**src/rtl/riscv_pkg.sv**
```systemverilog
`default_nettype none
// ============================================================================
// Module      : riscv_pkg
// Description : Shared constants, fetch state encoding and buffer entry type.
// Revision    : 1.0  initial release
// ============================================================================
package riscv_pkg;

    localparam int XLEN = 32;

    localparam logic [XLEN-1:0] NOP_INST         = 32'h0000_0013;
    localparam logic [XLEN-1:0] DEFAULT_RESET_PC = 32'h0000_0000;

    // Buffer sizing covers the largest legal DEPTH (4)
    localparam int FETCH_MAX_DEPTH = 4;
    localparam int FETCH_CNT_W     = 3;
    localparam int FETCH_PTR_W     = 2;

    localparam logic [0:0] FETCH_ST_FETCH = 1'b0;
    localparam logic [0:0] FETCH_ST_FLUSH = 1'b1;

    typedef struct packed {
        logic [XLEN-1:0] pc;
        logic [XLEN-1:0] inst;
    } fetch_entry_t;

    function automatic logic [XLEN-1:0] align_word(input logic [XLEN-1:0] addr);
        return {addr[XLEN-1:2], 2'b00};
    endfunction

endpackage
`default_nettype wire

```
**src/rtl/fetch_buffer.sv**
```systemverilog
`default_nettype none
// ============================================================================
// Module      : fetch_buffer
// Description : DEPTH-entry FIFO of {pc, inst} with push, pop and clear.
// Revision    : 1.0  initial release
// ============================================================================
module fetch_buffer
    import riscv_pkg::*;
#(
    parameter int DEPTH = 2
) (
    input  logic                   clk,
    input  logic                   rst,
    input  logic                   i_clear,
    input  logic                   i_push,
    input  logic [XLEN-1:0]        i_push_pc,
    input  logic [XLEN-1:0]        i_push_inst,
    input  logic                   i_pop,
    output logic [XLEN-1:0]        o_head_pc,
    output logic [XLEN-1:0]        o_head_inst,
    output logic [FETCH_CNT_W-1:0] o_count,
    output logic                   o_full,
    output logic                   o_empty
);

    fetch_entry_t               r_mem [FETCH_MAX_DEPTH];
    logic [FETCH_PTR_W-1:0]     r_rd_ptr;
    logic [FETCH_PTR_W-1:0]     r_wr_ptr;
    logic [FETCH_CNT_W-1:0]     r_count;
    logic                       w_do_push;
    logic                       w_do_pop;
    fetch_entry_t               w_head;

    function automatic logic [FETCH_PTR_W-1:0] next_ptr(input logic [FETCH_PTR_W-1:0] p);
        return (p == FETCH_PTR_W'(DEPTH - 1)) ? '0 : p + 1'b1;
    endfunction

    assign o_empty   = (r_count == '0);
    assign o_full    = (r_count == FETCH_CNT_W'(DEPTH));
    assign o_count   = r_count;
    assign w_do_push = i_push & ~i_clear;
    assign w_do_pop  = i_pop & ~i_clear & ~o_empty;

    assign w_head      = r_mem[r_rd_ptr];
    assign o_head_pc   = w_head.pc;
    assign o_head_inst = w_head.inst;

    always_ff @(posedge clk) begin
        if (rst || i_clear) begin
            r_rd_ptr <= '0;
            r_wr_ptr <= '0;
            r_count  <= '0;
        end else begin
            if (w_do_push) begin
                r_wr_ptr <= next_ptr(r_wr_ptr);
            end
            if (w_do_pop) begin
                r_rd_ptr <= next_ptr(r_rd_ptr);
            end
            r_count <= r_count + FETCH_CNT_W'(w_do_push) - FETCH_CNT_W'(w_do_pop);
        end
    end

    // Payload storage needs no reset; validity is tracked by r_count
    always_ff @(posedge clk) begin
        if (w_do_push) begin
            r_mem[r_wr_ptr] <= '{pc: i_push_pc, inst: i_push_inst};
        end
    end

endmodule
`default_nettype wire

```
**src/rtl/fetch_unit.sv**
```systemverilog
`default_nettype none
// ============================================================================
// Module      : fetch_unit
// Description : Credit-based instruction fetch with redirect flush handling.
// Revision    : 1.0  initial release
// ============================================================================
module fetch_unit
    import riscv_pkg::*;
#(
    parameter logic [XLEN-1:0] RESET_PC = DEFAULT_RESET_PC,
    parameter int              DEPTH    = 2
) (
    input  logic            clk,
    input  logic            rst,
    input  logic            IF_ID_Stall,
    input  logic            Redirect,
    input  logic [XLEN-1:0] Redirect_PC,
    output logic            imem_req,
    output logic [XLEN-1:0] imem_addr,
    input  logic            imem_ready,
    input  logic            imem_rvalid,
    input  logic [XLEN-1:0] imem_rdata,
    output logic [XLEN-1:0] instOut,
    output logic [XLEN-1:0] PC,
    output logic            inst_valid
);

    localparam int CW = FETCH_CNT_W;

    logic [0:0]      r_state;
    logic [0:0]      w_state_next;
    logic [XLEN-1:0] r_fetch_pc;
    logic [XLEN-1:0] r_resp_pc;
    logic [CW-1:0]   r_outstanding;
    logic [CW-1:0]   r_drop_cnt;

    logic [XLEN-1:0] w_redirect_pc;
    logic [CW-1:0]   w_inflight_after;
    logic [CW-1:0]   w_credit_used;
    logic [CW-1:0]   w_buf_count;
    logic [XLEN-1:0] w_head_pc;
    logic [XLEN-1:0] w_head_inst;
    logic            w_buf_full;
    logic            w_buf_empty;
    logic            w_accept;
    logic            w_push;
    logic            w_pop;

    assign w_redirect_pc    = align_word(Redirect_PC);
    assign w_inflight_after = r_outstanding - CW'(imem_rvalid);
    assign w_pop            = ~w_buf_empty & ~IF_ID_Stall & ~Redirect;
    // The entry leaving this cycle frees its credit now, which sustains one per cycle
    assign w_credit_used    = r_outstanding + w_buf_count - CW'(w_pop);
    assign w_accept         = imem_req & imem_ready;

    always_ff @(posedge clk) begin
        if (rst) begin
            r_state <= FETCH_ST_FETCH;
        end else begin
            r_state <= w_state_next;
        end
    end

    always_comb begin
        w_state_next = r_state;
        if (Redirect) begin
            w_state_next = (w_inflight_after != '0) ? FETCH_ST_FLUSH : FETCH_ST_FETCH;
        end else if ((r_state == FETCH_ST_FLUSH) && imem_rvalid && (r_drop_cnt == CW'(1))) begin
            w_state_next = FETCH_ST_FETCH;
        end
    end

    always_comb begin
        imem_req = 1'b0;
        w_push   = 1'b0;
        if (!rst && (r_state == FETCH_ST_FETCH) && !Redirect) begin
            imem_req = (w_credit_used < CW'(DEPTH)) && !(w_buf_full && !w_pop);
            w_push   = imem_rvalid;
        end
    end

    always_ff @(posedge clk) begin
        if (rst) begin
            r_fetch_pc    <= RESET_PC;
            r_resp_pc     <= RESET_PC;
            r_outstanding <= '0;
            r_drop_cnt    <= '0;
        end else begin
            r_outstanding <= r_outstanding + CW'(w_accept) - CW'(imem_rvalid);
            if (Redirect) begin
                r_fetch_pc <= w_redirect_pc;
                r_resp_pc  <= w_redirect_pc;
                r_drop_cnt <= w_inflight_after;
            end else begin
                if (w_accept) begin
                    r_fetch_pc <= r_fetch_pc + 32'd4;
                end
                // Response PC follows request order rather than fetch_pc
                if (w_push) begin
                    r_resp_pc <= r_resp_pc + 32'd4;
                end
                if ((r_state == FETCH_ST_FLUSH) && imem_rvalid) begin
                    r_drop_cnt <= r_drop_cnt - 1'b1;
                end
            end
        end
    end

    fetch_buffer #(
        .DEPTH (DEPTH)
    ) u_fetch_buffer (
        .clk         (clk),
        .rst         (rst),
        .i_clear     (Redirect),
        .i_push      (w_push),
        .i_push_pc   (r_resp_pc),
        .i_push_inst (imem_rdata),
        .i_pop       (w_pop),
        .o_head_pc   (w_head_pc),
        .o_head_inst (w_head_inst),
        .o_count     (w_buf_count),
        .o_full      (w_buf_full),
        .o_empty     (w_buf_empty)
    );

    assign imem_addr  = r_fetch_pc;
    assign inst_valid = ~w_buf_empty;
    assign instOut    = w_buf_empty ? NOP_INST : w_head_inst;
    assign PC         = w_buf_empty ? '0 : w_head_pc;

endmodule
`default_nettype wire

```
**config.mk**
```make
export PLATFORM = asap7
export DESIGN_NAME = fetch_unit
export DESIGN_NICKNAME = d
export VERILOG_FILES = /design/src/rtl/riscv_pkg.sv /design/src/rtl/fetch_buffer.sv /design/src/rtl/fetch_unit.sv
export SDC_FILE = /design/constraint.sdc
export NUM_CORES = 1
export LEC_CHECK = 0
export BUFFER_PORTS_ARGS = -buffer_cell BUFx2_ASAP7_75t_R
export CAP_MARGIN = 20
export CORE_ASPECT_RATIO = 1.25
export CORE_MARGIN = 2.5
export CORE_UTILIZATION = 60
export CORNER = BC
export CTS_CLUSTER_DIAMETER = 10
export CTS_CLUSTER_SIZE = 16
export DETAILED_ROUTE_END_ITERATION = 16
export GPL_ROUTABILITY_DRIVEN = 0
export PLACE_DENSITY = 0.81
export SYNTH_ARGS = -nofsm -noshare
export SYNTH_HDL_FRONTEND = slang
export SYNTH_HIERARCHICAL = 1
export SYNTH_MINIMUM_KEEP_SIZE = 0
export SYNTH_SLANG_ARGS = --single-unit
```
**constraint.sdc**
```tcl
# times in ps, capacitances in fF
create_clock -name clk -period 576 [get_ports clk]
set_clock_uncertainty 5 [all_clocks]
set_input_delay 57.6 -clock clk [delete_from_list [all_inputs] [get_ports clk]]
set_output_delay 57.6 -clock clk [all_outputs]
set_load 2 [all_outputs]
```
# Word-level counts from Yosys, hierarchy flattened
# Memories as Yosys holds them, arrays and structs flattened. A register that Yosys moved wholly into a read port is not among the register bits.
# Cells that the tools add are included.
# Widths: inputs -> output; s select.
[totals]
word_cells = 75
out_inout_bits = 98
register_bits = 78
memories = 1
mem_bits_rw = 256
[op_classes]
n_lt_le_gt_ge = 1
mux = 19
n_reduce_logical = 18
addsub = 12
eq_ne = 4
bitwise_logic = 10
[memory_table]
columns = ["memory", "words", "word_bits", "read_ports", "rd_ports_with_merged_regs", "wr", "line", "source"]
rows = [
  ["u_fetch_buffer.r_mem", 4, 64, 1, 1, 1, "fetch_buffer.sv:26", "fetch_entry_t r_mem [FETCH_MAX_DEPTH];"],
]
[op_table]
columns = ["cell", "n"]
rows = [
  ["$mux 32", 6],
  ["$add 32x3->32 const B", 2],
  ["$sub 3x1->3", 4],
  ["$mux 2", 4],
  ["$reduce_bool 2->1", 4],
  ["$mux 1", 7],
  ["$add 3x1->3", 2],
  ["$and 1x1->1", 6],
  ["$logic_and 1x1->1", 6],
  ["$mux 3", 2],
  ["$add 2x1->2 const B", 2],
  ["$eq 2x1->1 const B", 2],
  ["$logic_not 1->1", 4],
  ["$not 1->1", 4],
  ["$add 3x3->3", 1],
  ["$eq 3x1->1 const B", 1],
  ["$eq 3x2->1 const B", 1],
  ["$logic_not 3->1", 1],
  ["$lt 3x2->1 const B", 1],
  ["$reduce_bool 3->1", 1],
  ["$sub 3x1->3 const B", 1],
  ["$reduce_or 2->1", 1],
  ["$logic_or 1x1->1", 1],
]

# Depth between registers and ports, before layout
# Gate-level depths: netlist of the first run.
[depth]
depth_word = 12
depth_mapped = 18
ltp_nobuf = 16

# Modules after synthesis
# Netlist of the first run, hierarchy kept.
[by_module_without_submodules]
columns = ["mod", "cells_per_inst", "instances", "area_each_um2"]
rows = [
  ["fetch_buffer", 1579, 1, 195.707],
  ["fetch_unit", 596, 1, 68.905],
]

# Worst setup path before layout of the first run
# OpenSTA, ideal clock, no wires.
[synth_timing]
kind = "flip-flop to flip-flop"
start = "register u_fetch_buffer.r_count[1], in the netlist u_fetch_buffer/o_count[1]"
end = "register r_outstanding[2]"
arrival_ps = 432.2
stages_incl_launch_ff = 19
period_less_slack_ps = 452.3
path_slack_ps = 123.7
cell_sequence = "DFFHQNx1 > NAND3x1 > INVx1 > OR3x1 > XOR2x2 > OR2x2 > FAx1 > XOR2x2 > OR3x1 > AO21x1 > AO21x1 > BUFx2 > BUFx2 > NAND2x1 > AOI21x1 > FAx1 > XNOR2x2 > XNOR2x2 > AND2x2"
[synth_between]
elab_chain_len = 12
word_cells_on_any_way = 16
classes_between = "add/sub: 4; order compare: 1; eq/ne: 1; mux: 1; bitwise: 4; reduce/logical: 5"
[synth_rtl]
columns = ["item", "line", "source"]
rows = [
  ["from (decl)", "fetch_buffer.sv:29", "logic [FETCH_CNT_W-1:0] r_count;"],
  ["from (signal assigned)", "fetch_buffer.sv:60", "r_count <= r_count + FETCH_CNT_W'(w_do_push) - FETCH_CNT_W'(w_do_pop);"],
  ["$logic_not 3->1 (*)", "fetch_buffer.sv:38", "assign o_empty = (r_count == '0);"],
  ["named net w_buf_empty", "fetch_unit.sv:44", "logic w_buf_empty;"],
  ["$not 1->1 (*)", "fetch_unit.sv:51", "assign w_pop = ~w_buf_empty & ~IF_ID_Stall & ~Redirect;"],
  ["$and 1x1->1 (*) (2 in a row)", "fetch_unit.sv:51", ""],
  ["parallel branches: the longest is 3 deep, another holds $sub 3x1->3", "-", ""],
  ["$logic_and 1x1->1 (*)", "fetch_unit.sv:77", "imem_req = (w_credit_used < CW'(DEPTH)) && !(w_buf_full && !w_pop);"],
  ["$mux 1 (*)", "fetch_unit.sv:76", "if (!rst && (r_state == FETCH_ST_FETCH) && !Redirect) begin"],
  ["$and 1x1->1 (*)", "fetch_unit.sv:54", "assign w_accept = imem_req & imem_ready;"],
  ["$add 3x1->3 (*)", "fetch_unit.sv:89", "r_outstanding <= r_outstanding + CW'(w_accept) - CW'(imem_rvalid);"],
  ["$sub 3x1->3 (*)", "fetch_unit.sv:89", ""],
  ["to (signal assigned)", "fetch_unit.sv:89", ""],
  ["to (decl)", "fetch_unit.sv:34", "logic [CW-1:0] r_outstanding;"],
]
# Mark *: on every way through the listed nets, which the timed path passes.
# A chain may end at the register's enable or synchronous reset.

# Final worst setup path of the first run
# Ends and elaborated chain as after synthesis.

==> flow_summary.ini, run 1 <==
[status]
run_status = completed

[die]
dieArea_um2 = 677
io-pin-count = 168
rows = 86
die_y_um = 28.5
design.core.area_um2 = 435
start_util = 0.608
fp.dieW_um = 23.8

[critical_path]
startpoint_type = flop
cp_slowest_cell = DFFHQNx1
critPathLaunch = u_fetch_buffer/o_count[1]
cp_max_fo = 11
path_class = flop to flop
cp_data_required_time_ps = 637
max_stage_delay_ps = 52
arrival_ps = 517
r2r-start = u_fetch_buffer/o_count[1]
crit_chain = NAND3x1 > INVx1 > OR3x1 > XOR2x2 > OR2x2 > FAx1 > XOR2x2 > OR3x1 > AO21x1 > AO21x1 > NAND2x1 > AOI21x1 > FAx1 > XNOR2x2 > XNOR2x2 > AND2x2
end_kind = flop

[timing]
finalSetupTns_ps = 0
setup_viol = 0
slew_headroom = 0.0270
period_share = 0.791
hold_viol_final = 0
post-route-min-period_ps = 456
fmax_mhz = 2190
tightest_slew_ps = 311
slew_viol_final = 0
rsz0062_at_grt = no

[cells_and_area]
n_antenna_cell = 0
fillers = 2173
drive_gt1_frac = 0.352
syn_to_final_growth_pct = 3.54
seqCellArea_um2 = 96.9
fin_util = 0.630
fin_nets = 2264
multi_input_area_um2 = 132
fin_area_um2 = 274

[synth]
synth_area_per_cell_um2 = 0.122
yosys.area.top_type = DFFHQNx1
synth_top_cell_area_share = 0.366
ys_ff_latch = 332
syn_inst = 2175
synth_common_cells = INVx1, DFFHQNx1, AND5x1
yosys-top-cells-area = DFFHQNx1, AND5x1, AO21x2
ys_seq_area_frac = 0.366
yosysUniqueCellTypes = 43
synth-async-reset-ratio = 0
ys_warn_count = 33
yosysMostFrequentCell = INVx1
mappedNetlistArea_um2 = 265
synth_ff_type = DFFHQNx1

[clock_tree]
cts-root-buf = BUFx8
cts-htree-levels = 1
clk_path_buf_depth = 3
cts_num_sinks = 332
cts_tree = done
numCtsBuffers = 24
clk_latency_ps = 73
clk_transition_reported_paths_ps = 15

[power]
leakagePower_nw = 181
power_density_nw_per_um2 = 7450
power_mw = 2.04
ir_drop_uv = 3130

[routing]
wl_per_cell_um = 2.53
vias = 19926
ant_nets = 0
dr.pass1.iters = 4
drtIter0Drc = 542
wl_m2_um = 2170
routed_wl_um = 6010
wl_m3_um = 2870
m4_wirelength_um = 832
routed_via_density = 8.40
drcViolationCount = 0

[global_routing]
grt_max_degree = 161
grt_pass1_wl_um = 9220
grt_pass1_vias = 17692
grt_use_total = 0.101
grt_overflow = 0

[placement]
place_area_um2 = 264
place_hpwl_um = 3490
port_buffers = 163

[flow_run]
maxCapViolCount = 0

[worst_hold_path]
hold_class = input port to flop
hp-start = Redirect_PC[20]
## where the power goes
part           internal [mW]  switching (mW)  total [mW]
Combinational          0.173           0.157       0.330
Clock                  0.393           0.317       0.710
Sequential             0.967          0.0351        1.00
## cell usage in the layout, fill, tap and decap left out, types with 70 or more instances in the layout
cell type  instances
NOR2x1            95
AND5x1           193
AO21x2           179
OA211x2           70
OR5x1             77
DFFHQNx1         329
INVx1            340
OA21x2           111
AND2x2            93
AO21x1           166
NAND2x1           90
BUFx2            186
## layout make-up
cell class | instances | share of cell area
clock inverter | 1 | 0.000266
timing repair buffer | 202 | 0.0576
clock buffer | 34 | 0.0301
multi-input combinational | 1276 | 0.483
sequential | 332 | 0.354
tap | 172 | 0.0183
tie | 10 | 0.00160
inverter | 345 | 0.0556
## logic make-up (layout without fill, tap and decap cells)
kind of cell | Yosys count | after routing | share of synthesized area
buffers and inverters | 566 | 582 | 0.134
AO/OA/AOI/OAI | 584 | 584 | 0.225
XOR/XNOR | 38 | 38 | 0.0232
other | 1 | 10 | 0.000165
adder cells (fa/ha/maj) | 3 | 3 | 0.00231
flip-flops | 332 | 332 | 0.366
AND/OR/NAND/NOR | 651 | 651 | 0.249
## registers in the layout, indices dropped and copies added (netlist names), named ones only
| name | flops |
|---|---|
| u_fetch_buffer/r_wr_ptr | 2 |
| r_state | 1 |
| r_outstanding | 3 |
| u_fetch_buffer/o_count | 3 |
| imem_addr | 30 |
| r_resp_pc | 30 |
| u_fetch_buffer/r_mem | 256 |
| r_drop_cnt | 3 |
| u_fetch_buffer/r_rd_ptr | 2 |
## path summary, 6_finish.rpt
path                                         end  slack [ps]  cells after the start
worst max-delay path            r_outstanding[2]         120                     16
worst min-delay path               r_resp_pc[20]           7                      4
worst max register to register  r_outstanding[2]         120                     16
worst min register to register              flop          36                      2
## layer usage
metal / part of all wire / global-route usage
M7: 0 / 0
M6: 0.00017 / 0
M5: 0.023 / 0.0156
M4: 0.14 / 0.0325
M3: 0.48 / 0.204
M2: 0.36 / 0.239
## per-stage QoR
stage | instances | hold WS [ps] | worst slack, ps
after CTS | 2371 | 3.88 | 120
after global placement | 2322 | 35.3 | 120
after global routing | 2372 | 4.15 | 103
final | 2372 | 7.32 | 120
after detailed placement | 2322 | 35.9 | 116
after floorplan | 2184 | 34.2 | 124
## worst max-delay path: cells and delay by family (launching register included)
kind	cells	cell delay, ps
AND/OR/NAND/NOR	6	151
flip-flops	1	52
buffers and inverters	1	25
adder cells (fa/ha/maj)	2	36
XOR/XNOR	4	97
AO/OA/AOI/OAI	3	80
## repair_timing
action / CTS / global route
hold buffers: 14 / 0
setup buffers: 0 / 0
hold endpoints to repair: 17 / 0
gates resized for setup: 0 / 0
Note: power is estimated with default switching activity, not from simulation.
==> run 2, diff against run 1 <==
Settings changed: ABC_AREA set to 1, CORE_UTILIZATION 60 to 55, PLACE_DENSITY 0.81 to 0.78.
Clock period 576 ps to 390 ps, I/O delays scaled along.
==> run 2 against run 1 <==
Effect of this change:
- clock power up 42%
- total power up 55%
- final cell count down 1.5%
- via count down 15%
- global-route usage down 1.8 points
- count of clock-buffer cells in the layout down 8
- die area up 1.5%
- largest cell class unchanged
- largest power group unchanged
- highest routed layer is now M5
==> flow_summary.ini, run 2 <==
[critical_path]
crit_family = buffers and inverters
crit_chain = INVx5 > BUFx6f > AO21x1 > AO21x1 > NAND2x1 > AND2x2 > BUFx2
startpoint_type = flop
path_buf_inv = 3
cpMostUsedCell = AO21x1
path_class = flop to primary output
arrival_ps = 338
cp_max_fo = 52
rrSetupSlack_ps = 14
end_kind = primary output
max_stage_delay_ps = 64
cp_data_required_time_ps = 346
cp_slowest_cell = DFFHQNx3

[timing]
slew_headroom = 0.433
rsz0062_at_grt = no
hold_viol_final = 0
finalSetupTns_ps = 0
setup_ws_ps = 8.17
slew_viol_final = 0
tightest_slew_ps = 182
setup_viol = 0
post-route-min-period_ps = 382
period_share = 0.979
fmax_mhz = 2620

[clock_tree]
cts_num_sinks = 332
numCtsBuffers = 24
clk_latency_ps = 71
cts_tree = done
cts-htree-levels = 1
cts-root-buf = BUFx8
clk_transition_reported_paths_ps = 12
clk_path_buf_depth = 3

[synth]
yosysUniqueCellTypes = 38
syn_inst = 1940
yosys-top-cells-area = DFFHQNx1, NAND2x1, OA21x2
yosysMostFrequentCell = NAND2x1
yosys.area.top_type = DFFHQNx1
synth-async-reset-ratio = 0
mappedNetlistArea_um2 = 247
synth_ff_type = DFFHQNx1
synth_top_cell_area_share = 0.392
synth_area_per_cell_um2 = 0.127
ys_warn_count = 33
ys_seq_area_frac = 0.392
synth_common_cells = NAND2x1, DFFHQNx1, OA21x2
ys_ff_latch = 332

[routing]
drcViolationCount = 0
drtIter0Drc = 375
dr.pass1.iters = 4
ant_nets = 0
wl_per_cell_um = 2.12
routed_via_density = 7.25
routed_wl_um = 4950
vias = 16947

[cells_and_area]
n_antenna_cell = 0
largest_reg_flops = 256
fillers = 2261
drive_gt1_frac = 0.377
fin_nets = 2234
layout_common_cells = NAND2x1, DFFHQNx1, OA21x2
top_register = u_fetch_buffer/r_mem
syn_to_final_growth_pct = 10.4
layout_commonest_cell = NAND2x1

[die]
design.core.area_um2 = 444
start_util = 0.557
rows = 87
die_y_um = 28.7
io-pin-count = 168
fp.dieW_um = 24.0
dieArea_um2 = 688

[worst_hold_path]
hold_class = input port to flop

[global_routing]
grt_pass1_wl_um = 7930
grt_use_total = 0.0836
grt_overflow = 0
grt_pass1_vias = 15687
grt_max_degree = 110

[flow_run]
maxCapViolCount = 0

[power]
leakagePower_nw = 184
ir_drop_uv = 5080
power_density_nw_per_um2 = 11600

[status]
run_status = completed

[placement]
port_buffers = 163
place_ws_ps = 13.8
place_hpwl_um = 3310
run 2: changes by cell type in the layout (fill, tap and decap cells not counted), moves of 67 or more:
| cell | before | now |
|---|---|---|
| OA211x2 | 70 | 3 |
| OA21x2 | 111 | 312 |
| OR5x1 | 77 | 3 |
| AO21x2 | 179 | 0 |
| BUFx2 | 186 | 276 |
| INVx1 | 340 | 89 |
| AO21x1 | 166 | 304 |
| NAND2x1 | 90 | 384 |
| AND5x1 | 193 | 0 |
run 2: metrics by stage:
| stage | cell area, µm² | utilization | hold slack [ps] | instances | power, mW |
|---|---|---|---|---|---|
| finish | 273 | 0.615 | 3.36 | 2336 | 3.17 |
| global route | 273 | 0.615 | 0.941 | 2336 | 3.25 |
| CTS | 273 | 0.615 | 0.0542 | 2335 | 3.18 |
| detailed placement | 257 | 0.579 | 39.1 | 2196 | 2.18 |
| global placement | 257 | 0.579 | 39.2 | 2196 | 2.17 |
| floorplan | 248 | - | 37.7 | 1949 | 2.10 |
run 2: worst min-delay path, stage by stage:
cell,delay (ps)
BUFx2,10
BUFx2,12
AND2x2,15
AOI21x1,7
AOI21x1,7
run 2: final timing paths:
check | from | endpoint | cells past startpoint
min reg2reg | u_fetch_buffer/r_mem[3][1] | u_fetch_buffer/r_mem[3][1] | 2
max reg2reg | u_fetch_buffer/o_count[0] | r_outstanding[2] | 17
min | Redirect_PC[7] | imem_addr[7] | 5
max | flop | PC[16] | 7
run 2: timing repair:
action | CTS | global route
hold buffers | 112 | 0
gates resized for setup | 1 | 2
setup buffers | 0 | 1
setup endpoints to repair | 18 | 23
hold endpoints to repair | 184 | 0
run 2: layout make-up:
type                            count  area, µm²  area share
Clock inverter                      1     0.0729    0.000267
Tap cell                          174       5.07      0.0186
Sequential cell                   332       96.8       0.355
Clock buffer                       26       7.65      0.0280
Multi-Input combinational cell   1373        133       0.488
Tie cell                           10      0.437     0.00160
Inverter                          102       4.77      0.0175
Timing Repair Buffer              318       24.9      0.0914
run 2: cell families after synthesis:
| kind of cell | share of synthesized area |
|---|---|
| flops | 0.392 |
| buf+inv | 0.0695 |
| compound gates | 0.288 |
| other cells | 0.000177 |
| simple gates | 0.234 |
| xor+xnor | 0.0139 |
| fa+ha+maj | 0.00248 |
run 2: power breakdown:
part | total [mW] | switching [mW] | internal, mW
sequential | 1.54 | 0.0861 | 1.45
clock | 1.01 | 0.452 | 0.555
combinational | 0.625 | 0.265 | 0.359
run 2: layer usage:
layer  track usage  vias to the layer above  wire length, µm
M1               -                     6823                -
M2           0.198                     9258             2040
M3           0.169                      771             2370
M4          0.0256                       95              451
M5          0.0121                        0               93
M6               0                        0                0
M7               0                        -                0
==> run 3, diff against run 2 <==
Settings changed: CORE_UTILIZATION 55 to 60, PLACE_DENSITY 0.78 to 0.81, SLEW_MARGIN set to 20.
Clock period 390 ps to 365 ps, I/O delays scaled along.
==> run 3 against run 2 <==
Effect of this change:
- the run now ends with setup timing unresolved
- non-clock buffer count is 33 higher
- via count is 1.2% higher
- final cell count is 1.1% higher
- critical path type unchanged
- largest power group unchanged
==> flow_summary.ini, run 3 (synthesized netlist as in run 2, its figures left out) <==
[cells_and_area]
multi_input_area_um2 = 133
fin_nets = 2267
layout_common_cells = NAND2x1, DFFHQNx1, OA21x2
top_register = u_fetch_buffer/r_mem
largest_reg_flops = 256
syn_to_final_growth_pct = 11.3
seqCellArea_um2 = 96.8
fin_cells = 2361
layout_commonest_cell = NAND2x1
drive_gt1_frac = 0.388
fillers = 2002
n_antenna_cell = 0

[clock_tree]
cts_tree = done
clk_transition_reported_paths_ps = 11
clk_latency_ps = 72
numCtsBuffers = 24
clk_path_buf_depth = 3
cts_num_sinks = 332
cts-root-buf = BUFx8
cts-htree-levels = 1

[worst_hold_path]
hold_class = input port to flop

[routing]
wl_per_cell_um = 2.10
routed_via_density = 7.26
vias = 17150
ant_nets = 0
dr.pass1.iters = 4
drtIter0Drc = 284
drcViolationCount = 0
routed_wl_um = 4960

[global_routing]
grt_pass1_vias = 15856
grt_use_total = 0.0899
grt_pass1_wl_um = 7880
grt_max_degree = 129
grt_overflow = 0

[timing]
setup_ws_ps = -11.1
slew_viol_final = 0
setup_viol = 16
tightest_slew_ps = 279
period_share = 1.03
hold_viol_final = 0
fmax_mhz = 2660
rsz0062_at_grt = yes
finalSetupTns_ps = -112
slew_headroom = 0.129
post-route-min-period_ps = 376

[power]
ir_drop_uv = 6330
leakagePower_nw = 186
power_density_nw_per_um2 = 12300
power_mw = 3.40

[critical_path]
startpoint_type = flop
path_class = flop to primary output
cp_data_required_time_ps = 324
cp_max_fo = 128
end_kind = primary output
arrival_ps = 335

[die]
design.core.area_um2 = 405
start_util = 0.610
fp.dieW_um = 23.2
io-pin-count = 168
die_y_um = 27.7
dieArea_um2 = 641
rows = 83

[status]
violations = setup timing
run_status = finished with violations

[flow_run]
maxCapViolCount = 0

[placement]
place_hpwl_um = 3300
dp.cells = 2190
port_buffers = 163
## run 3: cell types whose count changed in the layout (fill, tap and decap cells not counted), moves of 2 or more
cell / delta
BUFx3: +4
BUFx2: +28
DFFHQNx2: +2
BUFx6f: +3
## run 3: worst max-delay path, stage by stage, from the launching register on
cell	delay, ps
DFFHQNx2	47
BUFx6f	32
AO21x1	42
AO21x1	18
NAND2x1	10
AND2x2	15
BUFx2	15
## run 3: metrics by stage
stage	setup slack, ps	utilization	hold WS (ps)	cell area (µm²)
after floorplan	-12.5	-	35.2	248
after global placement	9.46	0.633	39.0	257
after CTS	4.64	0.678	0.0361	275
final	-11.1	0.679	3.46	275
after global routing	-2.10	0.679	0.489	275
after detailed placement	2.41	0.633	39.0	257
## run 3: layout make-up
cell class              count  share of cell area
clock buffers              26              0.0278
clock inverters             1            0.000265
inverters                 102              0.0172
multi-input cells        1373               0.485
flip-flops and latches    332               0.352
well taps                 166              0.0176
tie cells                  10             0.00159
repair buffers            351              0.0989
## run 3: timing repair
action,in CTS,in global routing
gates resized for setup,2,1
endpoints found under the setup margin,1,6
hold buffers,139,1
pin swaps,3,4
setup buffers,4,1
endpoints found under the hold margin,184,4
## run 3: path summary, 6_finish.rpt
path / cells after the start / slack (ps) / end / start
max: 6 / -11 / instOut[18] / flop
min: 4 / 3 / r_resp_pc[9] / Redirect_PC[9]
max reg2reg: 15 / 17 / imem_addr[15] / u_fetch_buffer/o_count[2]
min reg2reg: 2 / 40 / u_fetch_buffer/r_mem[3][4] / u_fetch_buffer/r_mem[3][4]
## run 3: power breakdown
part           internal [mW]  switching, mW  total [mW]
logic                  0.389          0.287       0.677
registers               1.55         0.0919        1.64
clock network          0.593          0.483        1.08
total                   2.54          0.862        3.40
## run 3: routing by layer
layer	wire, µm	global-route usage	vias up
M7	0	0	-
M6	0	0	0
M5	97	0.0135	0
M4	491	0.0278	104
M3	2430	0.186	841
M2	1950	0.207	9315
M1	-	-	6890
